**config.mk**
```make
export PLATFORM = asap7
export DESIGN_NAME = karatsuba_poly_reducer
export DESIGN_NICKNAME = d
export VERILOG_FILES = /design/src/rtl/karatsuba_poly_reducer.sv
export SDC_FILE = /design/constraint.sdc
export NUM_CORES = 1
export LEC_CHECK = 0
export BUFFER_PORTS_ARGS = -buffer_cell BUFx2_ASAP7_75t_R
export CELL_PAD_IN_SITES_DETAIL_PLACEMENT = 1
export CELL_PAD_IN_SITES_GLOBAL_PLACEMENT = 1
export CORE_MARGIN = 1
export CORE_UTILIZATION = 40
export CORNER = WC
export CTS_CLUSTER_DIAMETER = 10
export DETAILED_ROUTE_END_ITERATION = 10
export PLACE_DENSITY_LB_ADDON = 0.1
export SETUP_SLACK_MARGIN = 15.0
export SLEW_MARGIN = 20
export SYNTH_ARGS = -nofsm -noshare
export SYNTH_HDL_FRONTEND = slang
export SYNTH_HIERARCHICAL = 1
export SYNTH_MINIMUM_KEEP_SIZE = 0
export SYNTH_SLANG_ARGS = --single-unit
```
**constraint.sdc**
```tcl
# times in ps, capacitances in fF
create_clock -name clk -period 607 [get_ports clk]
set_input_delay 91.05 -clock clk [delete_from_list [all_inputs] [get_ports clk]]
set_output_delay 91.05 -clock clk [all_outputs]
set_load 3 [all_outputs]
```
**src/rtl/karatsuba_poly_reducer.sv**
```systemverilog
// Karatsuba product reducer: folds a (2D-1)-coefficient product into D
// coefficients modulo x^D + 1 (negacyclic) or x^D - 1 (cyclic).
// LANES coefficients are folded per cycle. Handshakes are valid/ready on both sides.

// One fold lane: r_j = p_j -/+ p_(j+D), computed at N+1 bits and truncated to N bits.
module karatsuba_fold_lane #(
    parameter int N          = 8,
    parameter int NEGACYCLIC = 1
) (
    input  logic [N-1:0] lo,
    input  logic [N-1:0] hi,
    output logic [N-1:0] res
);
    logic [N:0] full;
    logic       unused_carry;

    assign full         = (NEGACYCLIC != 0) ? ({1'b0, lo} - {1'b0, hi})
                                            : ({1'b0, lo} + {1'b0, hi});
    assign res          = full[N-1:0];
    assign unused_carry = full[N];
endmodule

module karatsuba_poly_reducer #(
    parameter int D          = 16,
    parameter int N          = 8,
    parameter int LANES      = 4,
    parameter int NEGACYCLIC = 1
) (
    input  logic                   clk,
    input  logic                   rst,
    input  logic                   in_valid,
    output logic                   in_ready,
    input  logic [(2*D-1)*N-1:0]   p,
    output logic                   out_valid,
    input  logic                   out_ready,
    output logic [D*N-1:0]         r,
    output logic                   busy
);
    localparam int STEPS = D / LANES;
    localparam int CW    = (STEPS > 1) ? $clog2(STEPS) : 1;
    localparam int PW    = (2*D-1) * N;

    typedef enum logic [1:0] {IDLE, RUN, DONE} state_t;

    state_t                    state;
    logic [CW-1:0]             cnt;
    logic [PW-1:0]             p_q;
    // p_(2D-1) does not exist; a zero coefficient on top makes r_(D-1) = p_(D-1)
    logic [2*D*N-1:0]          p_ext;
    logic [LANES-1:0][N-1:0]   lane_res;

    assign p_ext = {{N{1'b0}}, p_q};

    // Per-lane fold of the coefficient chunk selected by cnt
    for (genvar k = 0; k < LANES; k++) begin : g_lane
        logic [N-1:0] lo;
        logic [N-1:0] hi;

        assign lo = p_ext[(int'(cnt)*LANES + k)*N     +: N];
        assign hi = p_ext[(int'(cnt)*LANES + k + D)*N +: N];

        karatsuba_fold_lane #(.N(N), .NEGACYCLIC(NEGACYCLIC)) u_lane (
            .lo  (lo),
            .hi  (hi),
            .res (lane_res[k])
        );
    end

    // Control FSM with registered handshake outputs; r is written chunk by chunk in RUN
    always_ff @(posedge clk) begin
        if (rst) begin
            state     <= IDLE;
            in_ready  <= 1'b1;
            out_valid <= 1'b0;
            busy      <= 1'b0;
            cnt       <= '0;
            p_q       <= '0;
            r         <= '0;
        end else begin
            case (state)
                IDLE: begin
                    if (in_valid) begin
                        p_q      <= p;
                        cnt      <= '0;
                        state    <= RUN;
                        in_ready <= 1'b0;
                        busy     <= 1'b1;
                    end
                end
                RUN: begin
                    r[int'(cnt)*LANES*N +: LANES*N] <= lane_res;
                    if (cnt == CW'(STEPS-1)) begin
                        cnt       <= '0;
                        state     <= DONE;
                        out_valid <= 1'b1;
                    end else begin
                        cnt <= cnt + 1'b1;
                    end
                end
                DONE: begin
                    if (out_ready) begin
                        state     <= IDLE;
                        out_valid <= 1'b0;
                        busy      <= 1'b0;
                        in_ready  <= 1'b1;
                    end
                end
                default: begin
                    state     <= IDLE;
                    in_ready  <= 1'b1;
                    out_valid <= 1'b0;
                    busy      <= 1'b0;
                end
            endcase
        end
    end
endmodule

```
== Word level (Yosys, flattened, before mapping) ==
Cells that the tools add are included.
Widths: inputs -> output; s select.

* Register bits after elaboration: 383
* Output and inout port bits: 131

* Add/sub/neg operators: 13
* Equality and inequality tests: 6
* Shift-type cells: 10
* Multiplexer cells: 16
* Bitwise logic cells: 2
* Reductions and logical operators: 7

{| class="wikitable"
|+ Operator list
! operator !! number
|-
| $shiftx 256x10->8 || 4
|-
| $shiftx 256x32->8 || 3
|-
| $shiftx 256x8->8 || 1
|-
| $bwmux 128 || 1
|-
| $shift 32x33->128 const A || 1
|-
| $shiftx 32x33->128 || 1
|-
| $neg 7->33 || 1
|-
| $sub 8x8->8 || 4
|-
| $add 5x5->6 const B || 3
|-
| $add 4x2->5 const B || 2
|-
| $mux 2 || 5
|-
| $pmux 1 s3 || 3
|-
| $reduce_and 3->1 || 3
|-
| $add 4x5->6 const B || 1
|-
| $ne 2x2->1 const B || 3
|-
| $pmux 2 s3 || 1
|-
| $add 4x1->5 const B || 1
|-
| $mux 1 || 5
|-
| $eq 2x2->1 const B || 2
|-
| $pmux 2 s2 || 1
|-
| $reduce_and 2->1 || 2
|-
| $add 2x1->2 const B || 1
|-
| $eq 2x1->1 const B || 1
|-
| $logic_not 2->1 || 1
|-
| other kinds (2) || 3
|}

== Logic depth before layout (Yosys ltp) ==
Gate-level depths: netlist of run 1.

* Depth in word-level cells: 6
* Mapped depth: 15

== By module ==
Netlist of run 1, hierarchy kept.

{| class="wikitable"
|+ Modules (own cells, without submodules)
! module !! times used !! cells an instance !! area each (um2) !! sequential area each (um2)
|-
| karatsuba_poly_reducer || 1 || 2151 || 275.212 || 111.683
|-
| karatsuba_fold_lane || 4 || 51 || 5.890 || 0.000
|}

== Worst setup path after synthesis of run 1 ==
OpenSTA, ideal clock, no wires.

* Kind: flip-flop to flip-flop
* From: register cnt[0]
* To: register r[38]
* Library setup time: 8.5 ps
* Data arrival time: 685.6 ps
* Path slack: -87.0 ps
* Cell stages (with the launch flop): 16
* Buffers on the path: 4
* Cell sequence: DFFHQNx1 BUFx2 BUFx2 BUFx2 NAND2x1 OA211x2 AO21x1 INVx1 AND2x2 FAx1 AO21x1 AO221x1 OA211x2 XNOR2x1 OA211x2 BUFx2

{| class="wikitable"
|+ RTL lines
! what !! RTL line !! text
|-
| start: declaration || 46 || <nowiki>logic [CW-1:0] cnt;</nowiki>
|-
| start signal: assignment || 97 || <nowiki>cnt <= cnt + 1'b1;</nowiki>
|-
| end signal: indexed assignment || 91 || <nowiki>r[int'(cnt)*LANES*N +: LANES*N] <= lane_res;</nowiki>
|-
| end: declaration || 36 || <nowiki>output logic [D*N-1:0] r,</nowiki>
|}

==> impl_metrics.py, run 1 <==
metrics = {
    "outcome": {
        "outcome": "complete, but fails checks",
        "violations": "setup timing",
    },
    "final_layout": {
        "drive_gt1_share_pct": 50.06,
        "syn_to_final_growth_pct": 13.13,
        "design_area_um2": 338.0,
        "num_antenna_cells": 0,
        "fin_nets": 2957,
        "fill_cells": 4876,
    },
    "critical_path": {
        "max_stage_delay_ps": 121,
        "reg2reg_from": "cnt[0]",
        "cp-startpoint": "cnt[0]",
        "worstSetupPathType": "reg2reg",
        "crit_fanout": 10,
        "cp_slowest_cell": "DFFHQNx3",
        "crit_required_ps": 713,
        "r2r_cells": 13,
        "crit_arrival_ps": 751,
        "worst_r2r_endpoint": "r[70]",
        "cp-end-kind": "register",
        "cp-start-kind": "register",
        "critical_path.cell_chain": "BUFx12f > BUFx3 > OA211x2 > AO21x1 > INVx1 > AND2x2 > FAx1 > AO21x1 > AO221x1 > OA211x2 > XNOR2x1 > NAND2x1 > OAI21x1",
        "r2r_slack_ps": -37,
    },
    "worst_hold_path": {
        "worstHoldStart": "out_ready",
        "worst_hold_path.num_cells": 4,
        "min_to": "state[1]",
        "hp-class": "in2reg",
    },
    "floorplan": {
        "die_x_um": 29.33,
        "start_util_pct": 40.58,
        "rows": 100,
        "core-area_um2": 736.3,
        "die-area_um2": 860.2,
        "fp.dieH_um": 29.33,
        "ioPinCount": 383,
    },
    "global_routing": {
        "grt_pass1_vias": 19980,
        "globalRouteTotalUtil_pct": 10.53,
        "overflow": 0,
        "grt_max_degree": 101,
        "grt_pass1_wl_um": 11560,
    },
    "timing": {
        "tns_ps": -1265,
        "finalClockSkew_ps": 16.92,
        "timing.final.crit_share_pct": 106.1,
        "setup_viol": 75,
        "tightestPinTransition_ps": 248.4,
        "final_max_slew_viol_count": 0,
        "timing.hold.ws_ps": 16.30,
        "hold_viol": 0,
        "setup_slack_ps": -37.24,
        "max_slew_margin_pct": 22.36,
        "rsz0062_at_grt": "true",
        "fmax_mhz": 1552,
        "min_period_ps": 644.2,
    },
    "synth": {
        "yosys.area_share.xor_xnor_pct": 2.596,
        "ys_warn_count": 36,
        "synth-simple-area-share_pct": 17.52,
        "ys_ff_latch": 383,
        "syn_inst": 2355,
        "ys_types": 33,
        "synth_comb_area_leader": "compound AO/OA/AOI/OAI gates",
        "ys_seq_area_share_pct": 37.38,
        "avgSynthCellArea_um2": 0.1269,
        "synth_fa_ha_area_share_pct": 0.8003,
        "syn-cell-area_um2": 298.8,
        "synth.net_count": 2611,
        "synth_compound_area_share_pct": 24.15,
    },
    "pwr": {
        "ir_worst_vdd_v": 0.002608,
        "clkPwrFrac_pct": 34.9,
        "p_int_mw": 1.183,
        "p_per_area_mw_per_mm2": 4918,
        "p_sw_mw": 0.4752,
        "switching_share_pct": 28.59,
        "p_leak_nw": 4365,
        "share_comb_of_total_power_pct": 24.4,
        "power_frac_seq_pct": 40.7,
        "power.total_mw": 1.662,
    },
    "placed_design": {
        "place_area_um2": 303.8,
        "port_buffers": 382,
        "dp_hpwl_um": 5683,
        "gp_congestion": 0.5751,
        "place_worst_setup_slack_ps": -32.78,
    },
    "detailed_routing": {
        "via_per_inst": 7.047,
        "routed-wl-m3_um": 3347,
        "wl_um": 7758,
        "firstDrtPassIters": 4,
        "first_iter_violations": 446,
        "wl_m4_um": 522,
        "dr_total_vias": 20957,
        "wl_per_cell_um": 2.609,
        "drtAntennaViolNets": 0,
        "drcViolationCount": 0,
        "wl_m2_um": 3625,
    },
    "clock_network": {
        "cts_tree": "built",
        "cts_buffer_depth": 3,
        "path_clk_slew_ps": 25,
        "cts-root-buf": "BUFx8",
        "clkLatencyLatePin_ps": 145,
        "cts_max_level": 1,
        "cts_made_buffers": 28,
        "clock_sinks": 383,
    },
    "job": {
        "cap_viol_max_count": 0,
    },
}
[how the worst max path moves through the flow]
stage	to	slack, ps	depth (start not counted)
2_1_floorplan	r[38]	-23	15
3_3_place_gp	r[7]	-24	11
3_5_place_dp	r[23]	-33	11
4_1_cts	r[95]	-39	12
5_1_grt	r[70]	-59	13
6_report	r[70]	-37	13
[worst max-delay path: cells and delay by family, from the launching register on]
family / cells / cell delay (ps)
simple gates: 2 / 66
flops: 1 / 121
compound gates: 6 / 260
fa+ha+maj: 1 / 30
xor+xnor: 1 / 33
buf+inv: 3 / 98
[power by group through the flow]
stage                     logic, mW  registers (mW)  clock network [mW]
after floorplan               0.348           0.690                   0
after global routing          0.428           0.679               0.605
final                         0.405           0.677               0.580
after CTS                     0.403           0.678               0.586
after global placement        0.375           0.696                   0
after detailed placement      0.378           0.696                   0
[registers in the layout, summed over array words and instances, names as in the netlist]
name / count
busy: 1
cnt: 2
in_ready: 1
out_valid: 1
p_q: 248
r: 128
state: 2
[per-stage QoR]
step | util [%] | std cells
finish | 45.91 | 2974
global route | 45.91 | 2974
CTS | 45.74 | 2965
detailed placement | 41.26 | 2669
global placement | 41.26 | 2669
floorplan | - | 2355
[cells in the final DEF (no fill, tap or decap), drive strengths merged]
cell type / n
AO21: 85
OA21: 3
XOR2: 24
OA22: 4
XNOR2: 24
AO221: 8
OA211: 349
NOR2: 7
OAI21: 160
FA: 4
AND2: 29
OR2: 66
AND3: 1
NAND2: 382
INV: 230
CKINVDC: 8
AO211: 4
OR3: 111
AND4: 2
AOI21: 2
MAJ: 12
AOI211: 8
BUF: 812
AO22: 4
DFFHQN: 383
OAI22: 1
[layout make-up]
class,count,area [µm²],share of cell area [%]
flip-flops and latches,383,111.7,33.06
repair buffers,769,58.71,17.37
clock buffers,43,11.72,3.468
inverters,229,10.50,3.106
well taps,251,7.319,2.165
multi-input cells,1290,135.0,39.93
clock inverters,9,3.047,0.9016
[synthesized netlist by cell type]
cell      number  area share (%)
DFFHQNx1     383              37
NAND2x1      382              11
OA211x2      349              14
INVx1        223             3.3
BUFx3        219             6.4
BUFx2        186             4.5
OAI21x1      160             6.2
OR3x1        111             3.3
AO21x1        85             2.5
OR2x2         66             1.9
AND2x2        29            0.85
BUFx6f        24             1.2
XOR2x2        24             1.3
BUFx12f       22             1.9
XNOR2x2       20             1.1
MAJx2         12            0.53
AOI211x1       8            0.47
NOR2x1         7            0.20
AO211x2        4            0.31
AO221x1        4            0.20
AO221x2        4            0.21
AO22x1         4            0.18
FAx1           4            0.27
INVx4          4            0.12
OA22x2         4            0.20
XNOR2x1        4            0.23
OA21x2         3            0.10
AND4x1         2           0.068
AOI21x1        2           0.078
BUFx4f         2           0.078
INVx2          2           0.039
AND3x1         1           0.029
OAI22x1        1           0.049
[metal layers]
metal  GRT usage, %  part of all wire (%)  vias to the layer above
M1                -                     -                     8222
M2            27.98                    47                    11606
M3            19.08                    43                      909
M4            2.404                   6.7                      220
M5            2.250                   3.4                        0
M6                0                     0                        0
M7                0                     0                        -
[repair_timing]
item	CTS	global route
setup buffers	2	2
setup endpoints to repair	93	103
gates resized for setup	12	22
endpoints found under the hold margin	242	7
pin swaps	2	4
hold buffers	242	7
[kinds of logic (layout without fill, tap and decap cells)]
logic type / Yosys count / after routing
buffers and inverters: 682 / 1050
AOI/OAI and AO/OA: 628 / 628
xor gates and xnor gates: 48 / 48
and+or+nand+nor: 598 / 598
DFF: 383 / 383
adders and majority gates: 16 / 16
No activity file was read; power rests on OpenSTA's default activity.
==> inputs of run 2 (changes only) <==
--- a/config.mk
+++ b/config.mk
@@ -18,6 +18,4 @@
 export SLEW_MARGIN = 20
 export SYNTH_ARGS = -nofsm -noshare
 export SYNTH_HDL_FRONTEND = slang
-export SYNTH_HIERARCHICAL = 1
-export SYNTH_MINIMUM_KEEP_SIZE = 0
 export SYNTH_SLANG_ARGS = --single-unit
==> run 2 against run 1 <==
Against the previous run: the run still ends with setup timing unresolved; critical endpoint is now r[118]; cell count grew 2.9%; largest power group unchanged; global-route usage grew 0.88 points; register-to-register slack gained 25 ps; sequential share of layout area shrank 1.7 points; total power grew 1.2%; critical path type unchanged.
==> impl_metrics.py, run 2 <==
metrics = {
    "critical_path": {
        "cp_slowest_cell": "DFFHQNx3",
        "path_delay_family": "compound AO/OA/AOI/OAI gates",
        "r2r_cells": 11,
        "r2r_slack_ps": -13,
        "crit_fanout": 8,
        "crit_arrival_ps": 733,
        "crit_required_ps": 720,
        "cp-end-kind": "register",
        "path_depth": 11,
        "worst_r2r_endpoint": "r[118]",
        "worstSetupPathType": "reg2reg",
        "cp_num_buf_inv": 3,
        "cp-start-kind": "register",
        "reg2reg_from": "cnt[0]",
        "critical_path.cell_chain": "BUFx6f > BUFx12f > AND2x4 > AO211x2 > OA211x2 > FAx1 > INVx1 > MAJx2 > AO221x2 > AND4x1 > NOR3x1",
        "max_stage_delay_ps": 124,
        "crit_end": "r[118]",
        "cp-startpoint": "cnt[0]",
    },
    "worst_hold_path": {
        "worst_hold_path.num_cells": 3,
        "hp-class": "in2reg",
    },
    "detailed_routing": {
        "firstDrtPassIters": 6,
        "wl_per_cell_um": 2.826,
        "via_per_inst": 7.298,
        "drcViolationCount": 0,
        "wl_um": 8644,
        "drtAntennaViolNets": 0,
        "first_iter_violations": 519,
        "dr_total_vias": 22324,
    },
    "placed_design": {
        "place_area_um2": 316.9,
        "port_buffers": 382,
        "dp_hpwl_um": 6435,
        "gp_congestion": 0.5710,
        "dp_cells": 2712,
        "place_worst_setup_slack_ps": -28.23,
    },
    "timing": {
        "final_max_slew_viol_count": 0,
        "setup_viol": 24,
        "tightestPinTransition_ps": 226.2,
        "timing.hold.ws_ps": 12.33,
        "max_slew_margin_pct": 29.31,
        "finalClockSkew_ps": 19.31,
        "rsz0062_at_grt": "true",
        "hold_viol": 0,
        "timing.final.crit_share_pct": 102.1,
        "min_period_ps": 619.7,
        "setup_slack_ps": -12.73,
        "fmax_mhz": 1614,
    },
    "synth": {
        "synth_common_cells": "BUFx2, OA211x2, NAND2x1",
        "yosys.area.top_type": "DFFHQNx1",
        "avgSynthCellArea_um2": 0.1256,
        "ys.flop_type": "DFFHQNx1",
        "synth.net_count": 2696,
        "ys_ff_latch": 383,
        "synth.most_common_cell": "BUFx2",
        "synth.top_cell.area_share_pct": 36.44,
        "ys_seq_area_share_pct": 36.44,
        "syn-cell-area_um2": 306.5,
        "synthArstFlopShare_pct": 0,
        "ys_types": 41,
        "syn_inst": 2440,
        "synth_area_leaders": "DFFHQNx1, OA211x2, BUFx2, NAND2x1, INVx1",
        "ys_warn_count": 1,
    },
    "global_routing": {
        "overflow": 0,
        "grt_max_degree": 104,
        "globalRouteTotalUtil_pct": 11.41,
        "grt_pass1_vias": 21252,
        "grt_pass1_wl_um": 12650,
    },
    "clock_network": {
        "cts_tree": "built",
        "cts_made_buffers": 28,
        "cts_max_level": 1,
        "cts_buffer_depth": 3,
        "clock_sinks": 383,
        "clkLatencyLatePin_ps": 149,
        "cts-root-buf": "BUFx8",
        "path_clk_slew_ps": 23,
    },
    "final_layout": {
        "reg_top3": "p_q: 248 flops, r: 128 flops",
        "largest_reg_flops": 248,
        "top_register": "p_q",
        "fill_cells": 5020,
        "fin_cells": 3059,
        "fin_nets": 3037,
        "drive_gt1_share_pct": 53.76,
        "syn_to_final_growth_pct": 16.34,
        "most-common-layout-cells": "BUFx2, OA211x2, NAND2x1",
        "final_common_cell": "BUFx2",
        "design_area_um2": 356.6,
        "num_antenna_cells": 0,
    },
    "floorplan": {
        "core-area_um2": 761.4,
        "fp.dieH_um": 29.68,
        "rows": 102,
        "die_x_um": 29.68,
        "start_util_pct": 40.25,
        "die-area_um2": 880.8,
        "ioPinCount": 383,
    },
    "pwr": {
        "ir_worst_vdd_v": 0.002447,
        "p_leak_nw": 4474,
        "p_per_area_mw_per_mm2": 4720,
        "power.total_mw": 1.683,
    },
    "outcome": {
        "outcome": "complete, but fails checks",
        "violations": "setup timing",
    },
    "job": {
        "cap_viol_max_count": 0,
    },
}
==> run 2: changes by cell type after synthesis, moves of 42 or more <==
cell      change
BUFx2       +281
BUFx3       -200
OAI21x1     -141
OR3x1        -67
NOR2x1       +46
OA211x2      +45
AOI211x1     +42
==> run 2: layout make-up <==
type / count / area [µm²] / share of cell area [%]
multi-input combinational: 1339 / 149.5 / 41.92
sequential: 383 / 111.7 / 31.34
timing repair buffer: 801 / 64.06 / 17.97
clock buffer: 38 / 10.59 / 2.969
inverter: 228 / 10.19 / 2.858
tap: 256 / 7.465 / 2.094
clock inverter: 14 / 3.033 / 0.8505
==> run 2: logic make-up after synthesis <==
| logic type | synth area share, % |
|---|---|
| buf+inv | 15.27 |
| simple gates | 19.27 |
| compound gates | 26.52 |
| flops | 36.44 |
| xor+xnor | 1.470 |
| fa+ha+maj | 1.037 |
==> run 2: timing repair <==
action	CTS	global route
hold endpoints to repair	247	2
hold buffers	247	2
pin swaps	52	42
cloned	5	3
gates resized for setup	60	24
setup buffers	24	13
endpoints found under the setup margin	78	84
==> run 2: per-layer routing <==
| layer | vias up | wire, µm | track usage (%) |
|---|---|---|---|
| M7 | - | 0 | 0 |
| M6 | 0 | 0 | 0 |
| M5 | 0 | 367 | 3.126 |
| M4 | 279 | 469 | 2.107 |
| M3 | 978 | 4326 | 24.23 |
| M2 | 12414 | 3479 | 25.83 |
| M1 | 8653 | - | - |
==> run 2: worst min-delay path by stage <==
stage                         start        end
after floorplan           out_valid  out_valid
after global placement    out_valid  out_valid
after detailed placement  out_valid  out_valid
after CTS                     p[56]    p_q[56]
after global routing            rst  out_valid
final                           rst  out_valid
==> run 2: power by group <==
part	total, mW	switching (mW)	leakage (nW)	internal (mW)
sequential	0.674	0.0308	1050	0.642
combinational	0.450	0.229	3160	0.218
clock	0.559	0.252	266	0.307
==> run 2: worst min-delay path, stage by stage <==
cell,delay (ps)
BUFx2,19
BUFx3,40
OAI22x1,21
==> run 2: through the flow <==
stage,util [%],setup TNS (ps)
after CTS,46.46,-91.50
after global routing,46.83,-638.0
after global placement,41.62,-278.0
final,46.83,-104.1
after detailed placement,41.62,-495.7
after floorplan,-,-141.8
==> inputs of run 3 (changes only) <==
--- a/config.mk
+++ b/config.mk
@@ -9,7 +9,7 @@
 export CELL_PAD_IN_SITES_DETAIL_PLACEMENT = 1
 export CELL_PAD_IN_SITES_GLOBAL_PLACEMENT = 1
 export CORE_MARGIN = 1
-export CORE_UTILIZATION = 40
+export CORE_UTILIZATION = 41
 export CORNER = WC
 export CTS_CLUSTER_DIAMETER = 10
 export DETAILED_ROUTE_END_ITERATION = 10
@@ -18,4 +18,6 @@
 export SLEW_MARGIN = 20
 export SYNTH_ARGS = -nofsm -noshare
 export SYNTH_HDL_FRONTEND = slang
+export SYNTH_HIERARCHICAL = 1
+export SYNTH_MINIMUM_KEEP_SIZE = 0
 export SYNTH_SLANG_ARGS = --single-unit
==> run 3 against run 2 <==
Against the previous run: the flow still finishes with violations (setup timing); routed wire length is 10% lower; utilization is 0.51 points higher; total power is 3.8% lower; maximum frequency is 3.6% lower; critical endpoint is now r[14].
==> impl_metrics.py, run 3 (synthesis gave the netlist of run 1 again) <==
metrics = {
    "detailed_routing": {
        "drcViolationCount": 0,
        "wl_per_cell_um": 2.594,
        "first_iter_violations": 430,
        "wl_um": 7752,
        "firstDrtPassIters": 4,
        "dr_total_vias": 20883,
        "via_per_inst": 6.989,
        "drtAntennaViolNets": 0,
    },
    "critical_path": {
        "critical_path.cell_chain": "BUFx6f > INVx8 > BUFx12f > OAI21x1 > AO21x1 > INVx1 > AND2x2 > FAx1 > AO21x1 > AO221x1 > OA211x2 > XNOR2x1 > NAND2x1 > OAI21x1",
        "path_delay_family": "compound AO/OA/AOI/OAI gates",
        "crit_required_ps": 724,
        "path_depth": 14,
        "cp-start-kind": "register",
        "cp_num_buf_inv": 4,
        "max_stage_delay_ps": 127,
        "worstSetupPathType": "reg2reg",
        "cp-end-kind": "register",
        "cp_slowest_cell": "DFFHQNx3",
        "crit_arrival_ps": 760,
        "r2r_slack_ps": -36,
        "crit_fanout": 8,
        "r2r_cells": 14,
    },
    "final_layout": {
        "fill_cells": 4797,
        "utilization_pct": 47.34,
        "drive_gt1_share_pct": 51.02,
        "final_common_cell": "BUFx2",
        "most-common-layout-cells": "BUFx2, DFFHQNx1, NAND2x1",
        "top_register": "p_q",
        "syn_to_final_growth_pct": 14.11,
        "largest_reg_flops": 248,
        "fin_nets": 2976,
        "num_antenna_cells": 0,
        "reg_top3": "p_q: 248 flops, r: 128 flops",
        "fin_cells": 2988,
    },
    "floorplan": {
        "die_x_um": 28.99,
        "fp.dieH_um": 28.99,
        "core-area_um2": 720.3,
        "ioPinCount": 383,
        "start_util_pct": 41.48,
        "die-area_um2": 840.7,
        "rows": 99,
    },
    "clock_network": {
        "cts_max_level": 1,
        "path_clk_slew_ps": 25,
        "clkLatencyLatePin_ps": 141,
        "clock_sinks": 383,
        "cts-root-buf": "BUFx8",
        "cts_buffer_depth": 3,
        "cts_made_buffers": 26,
        "cts_tree": "built",
    },
    "pwr": {
        "ir_worst_vdd_v": 0.002703,
        "p_per_area_mw_per_mm2": 4746,
        "power.total_mw": 1.618,
        "p_leak_nw": 4469,
    },
    "outcome": {
        "violations": "setup timing",
        "outcome": "complete, but fails checks",
    },
    "global_routing": {
        "grt_pass1_vias": 19960,
        "globalRouteTotalUtil_pct": 10.73,
        "grt_max_degree": 101,
        "overflow": 0,
        "grt_pass1_wl_um": 11440,
    },
    "timing": {
        "rsz0062_at_grt": "true",
        "setup_viol": 55,
        "tns_ps": -794.1,
        "setup_slack_ps": -35.61,
        "tightestPinTransition_ps": 224.6,
        "max_slew_margin_pct": 29.83,
        "final_max_slew_viol_count": 0,
        "min_period_ps": 642.6,
        "finalClockSkew_ps": 15.40,
        "timing.hold.ws_ps": 6.271,
        "fmax_mhz": 1556,
        "hold_viol": 0,
        "timing.final.crit_share_pct": 105.9,
    },
    "placed_design": {
        "dp_hpwl_um": 5660,
        "dp_cells": 2667,
        "gp_congestion": 0.5888,
        "port_buffers": 382,
    },
    "job": {
        "cap_viol_max_count": 0,
    },
    "worst_hold_path": {
        "worst_hold_path.num_cells": 2,
        "hp-class": "in2reg",
    },
}
==> run 3: cell types whose count changed in the layout (fill, tap and decap cells not counted), moves of 36 or more <==
cell	change
AO21x1	+37
AOI211x1	-42
OA211x2	-45
AO211x2	-36
OAI21x1	+141
NOR2x1	-41
OR3x1	+67
==> run 3: worst reg2reg max path: stages (launching register included) <==
cell,delay [ps]
DFFHQNx3,127
BUFx6f,50
INVx8,25
BUFx12f,33
OAI21x1,18
AO21x1,36
INVx1,20
AND2x2,35
FAx1,33
AO21x1,45
AO221x1,44
OA211x2,57
XNOR2x1,37
NAND2x1,38
OAI21x1,23
==> run 3: final timing paths <==
check / from / to
worst min register to register: busy / busy
worst max register to register: cnt[0] / r[14]
worst min-delay path: p[143] / p_q[143]
worst max-delay path: cnt[0] / r[14]
==> run 3: report_power, final <==
part,switching (mW),internal (mW)
sequential,0.0314,0.645
combinational,0.201,0.215
clock,0.234,0.287
==> run 3: per-layer routing <==
layer	global-route usage [%]	wire length [µm]	vias up	share of wire [%]
M2	28.25	3550	11447	46
M7	0	0	-	0
M1	-	-	8260	-
M4	2.357	560	242	7.2
M5	2.171	269	0	3.5
M6	0	0	0	0
M3	19.83	3372	934	43
==> run 3: repair_timing <==
| item | CTS | global route |
|---|---|---|
| endpoints found under the hold margin | 228 | 15 |
| setup buffers | 17 | 9 |
| hold buffers | 228 | 15 |
| pin swaps | 11 | 25 |
| gates cloned | 3 | 0 |
| resized for setup | 61 | 31 |
| endpoints found under the setup margin | 80 | 97 |
==> run 3: layout make-up <==
class	count	area (µm²)	share of cell area (%)
Clock inverter	8	2.333	0.6842
Multi-Input combinational cell	1290	135.8	39.82
Clock buffer	40	10.28	3.015
Inverter	229	10.53	3.088
Timing Repair Buffer	790	63.06	18.50
Sequential cell	383	111.7	32.77
Tap cell	248	7.232	2.121
==> run 3: through the flow <==
step	setup WS (ps)	area, µm²
floorplan	-22.81	300.7
detailed placement	-23.60	304.3
global placement	-15.54	304.3
global route	-51.94	340.9
finish	-35.61	340.9
CTS	-31.60	337.4
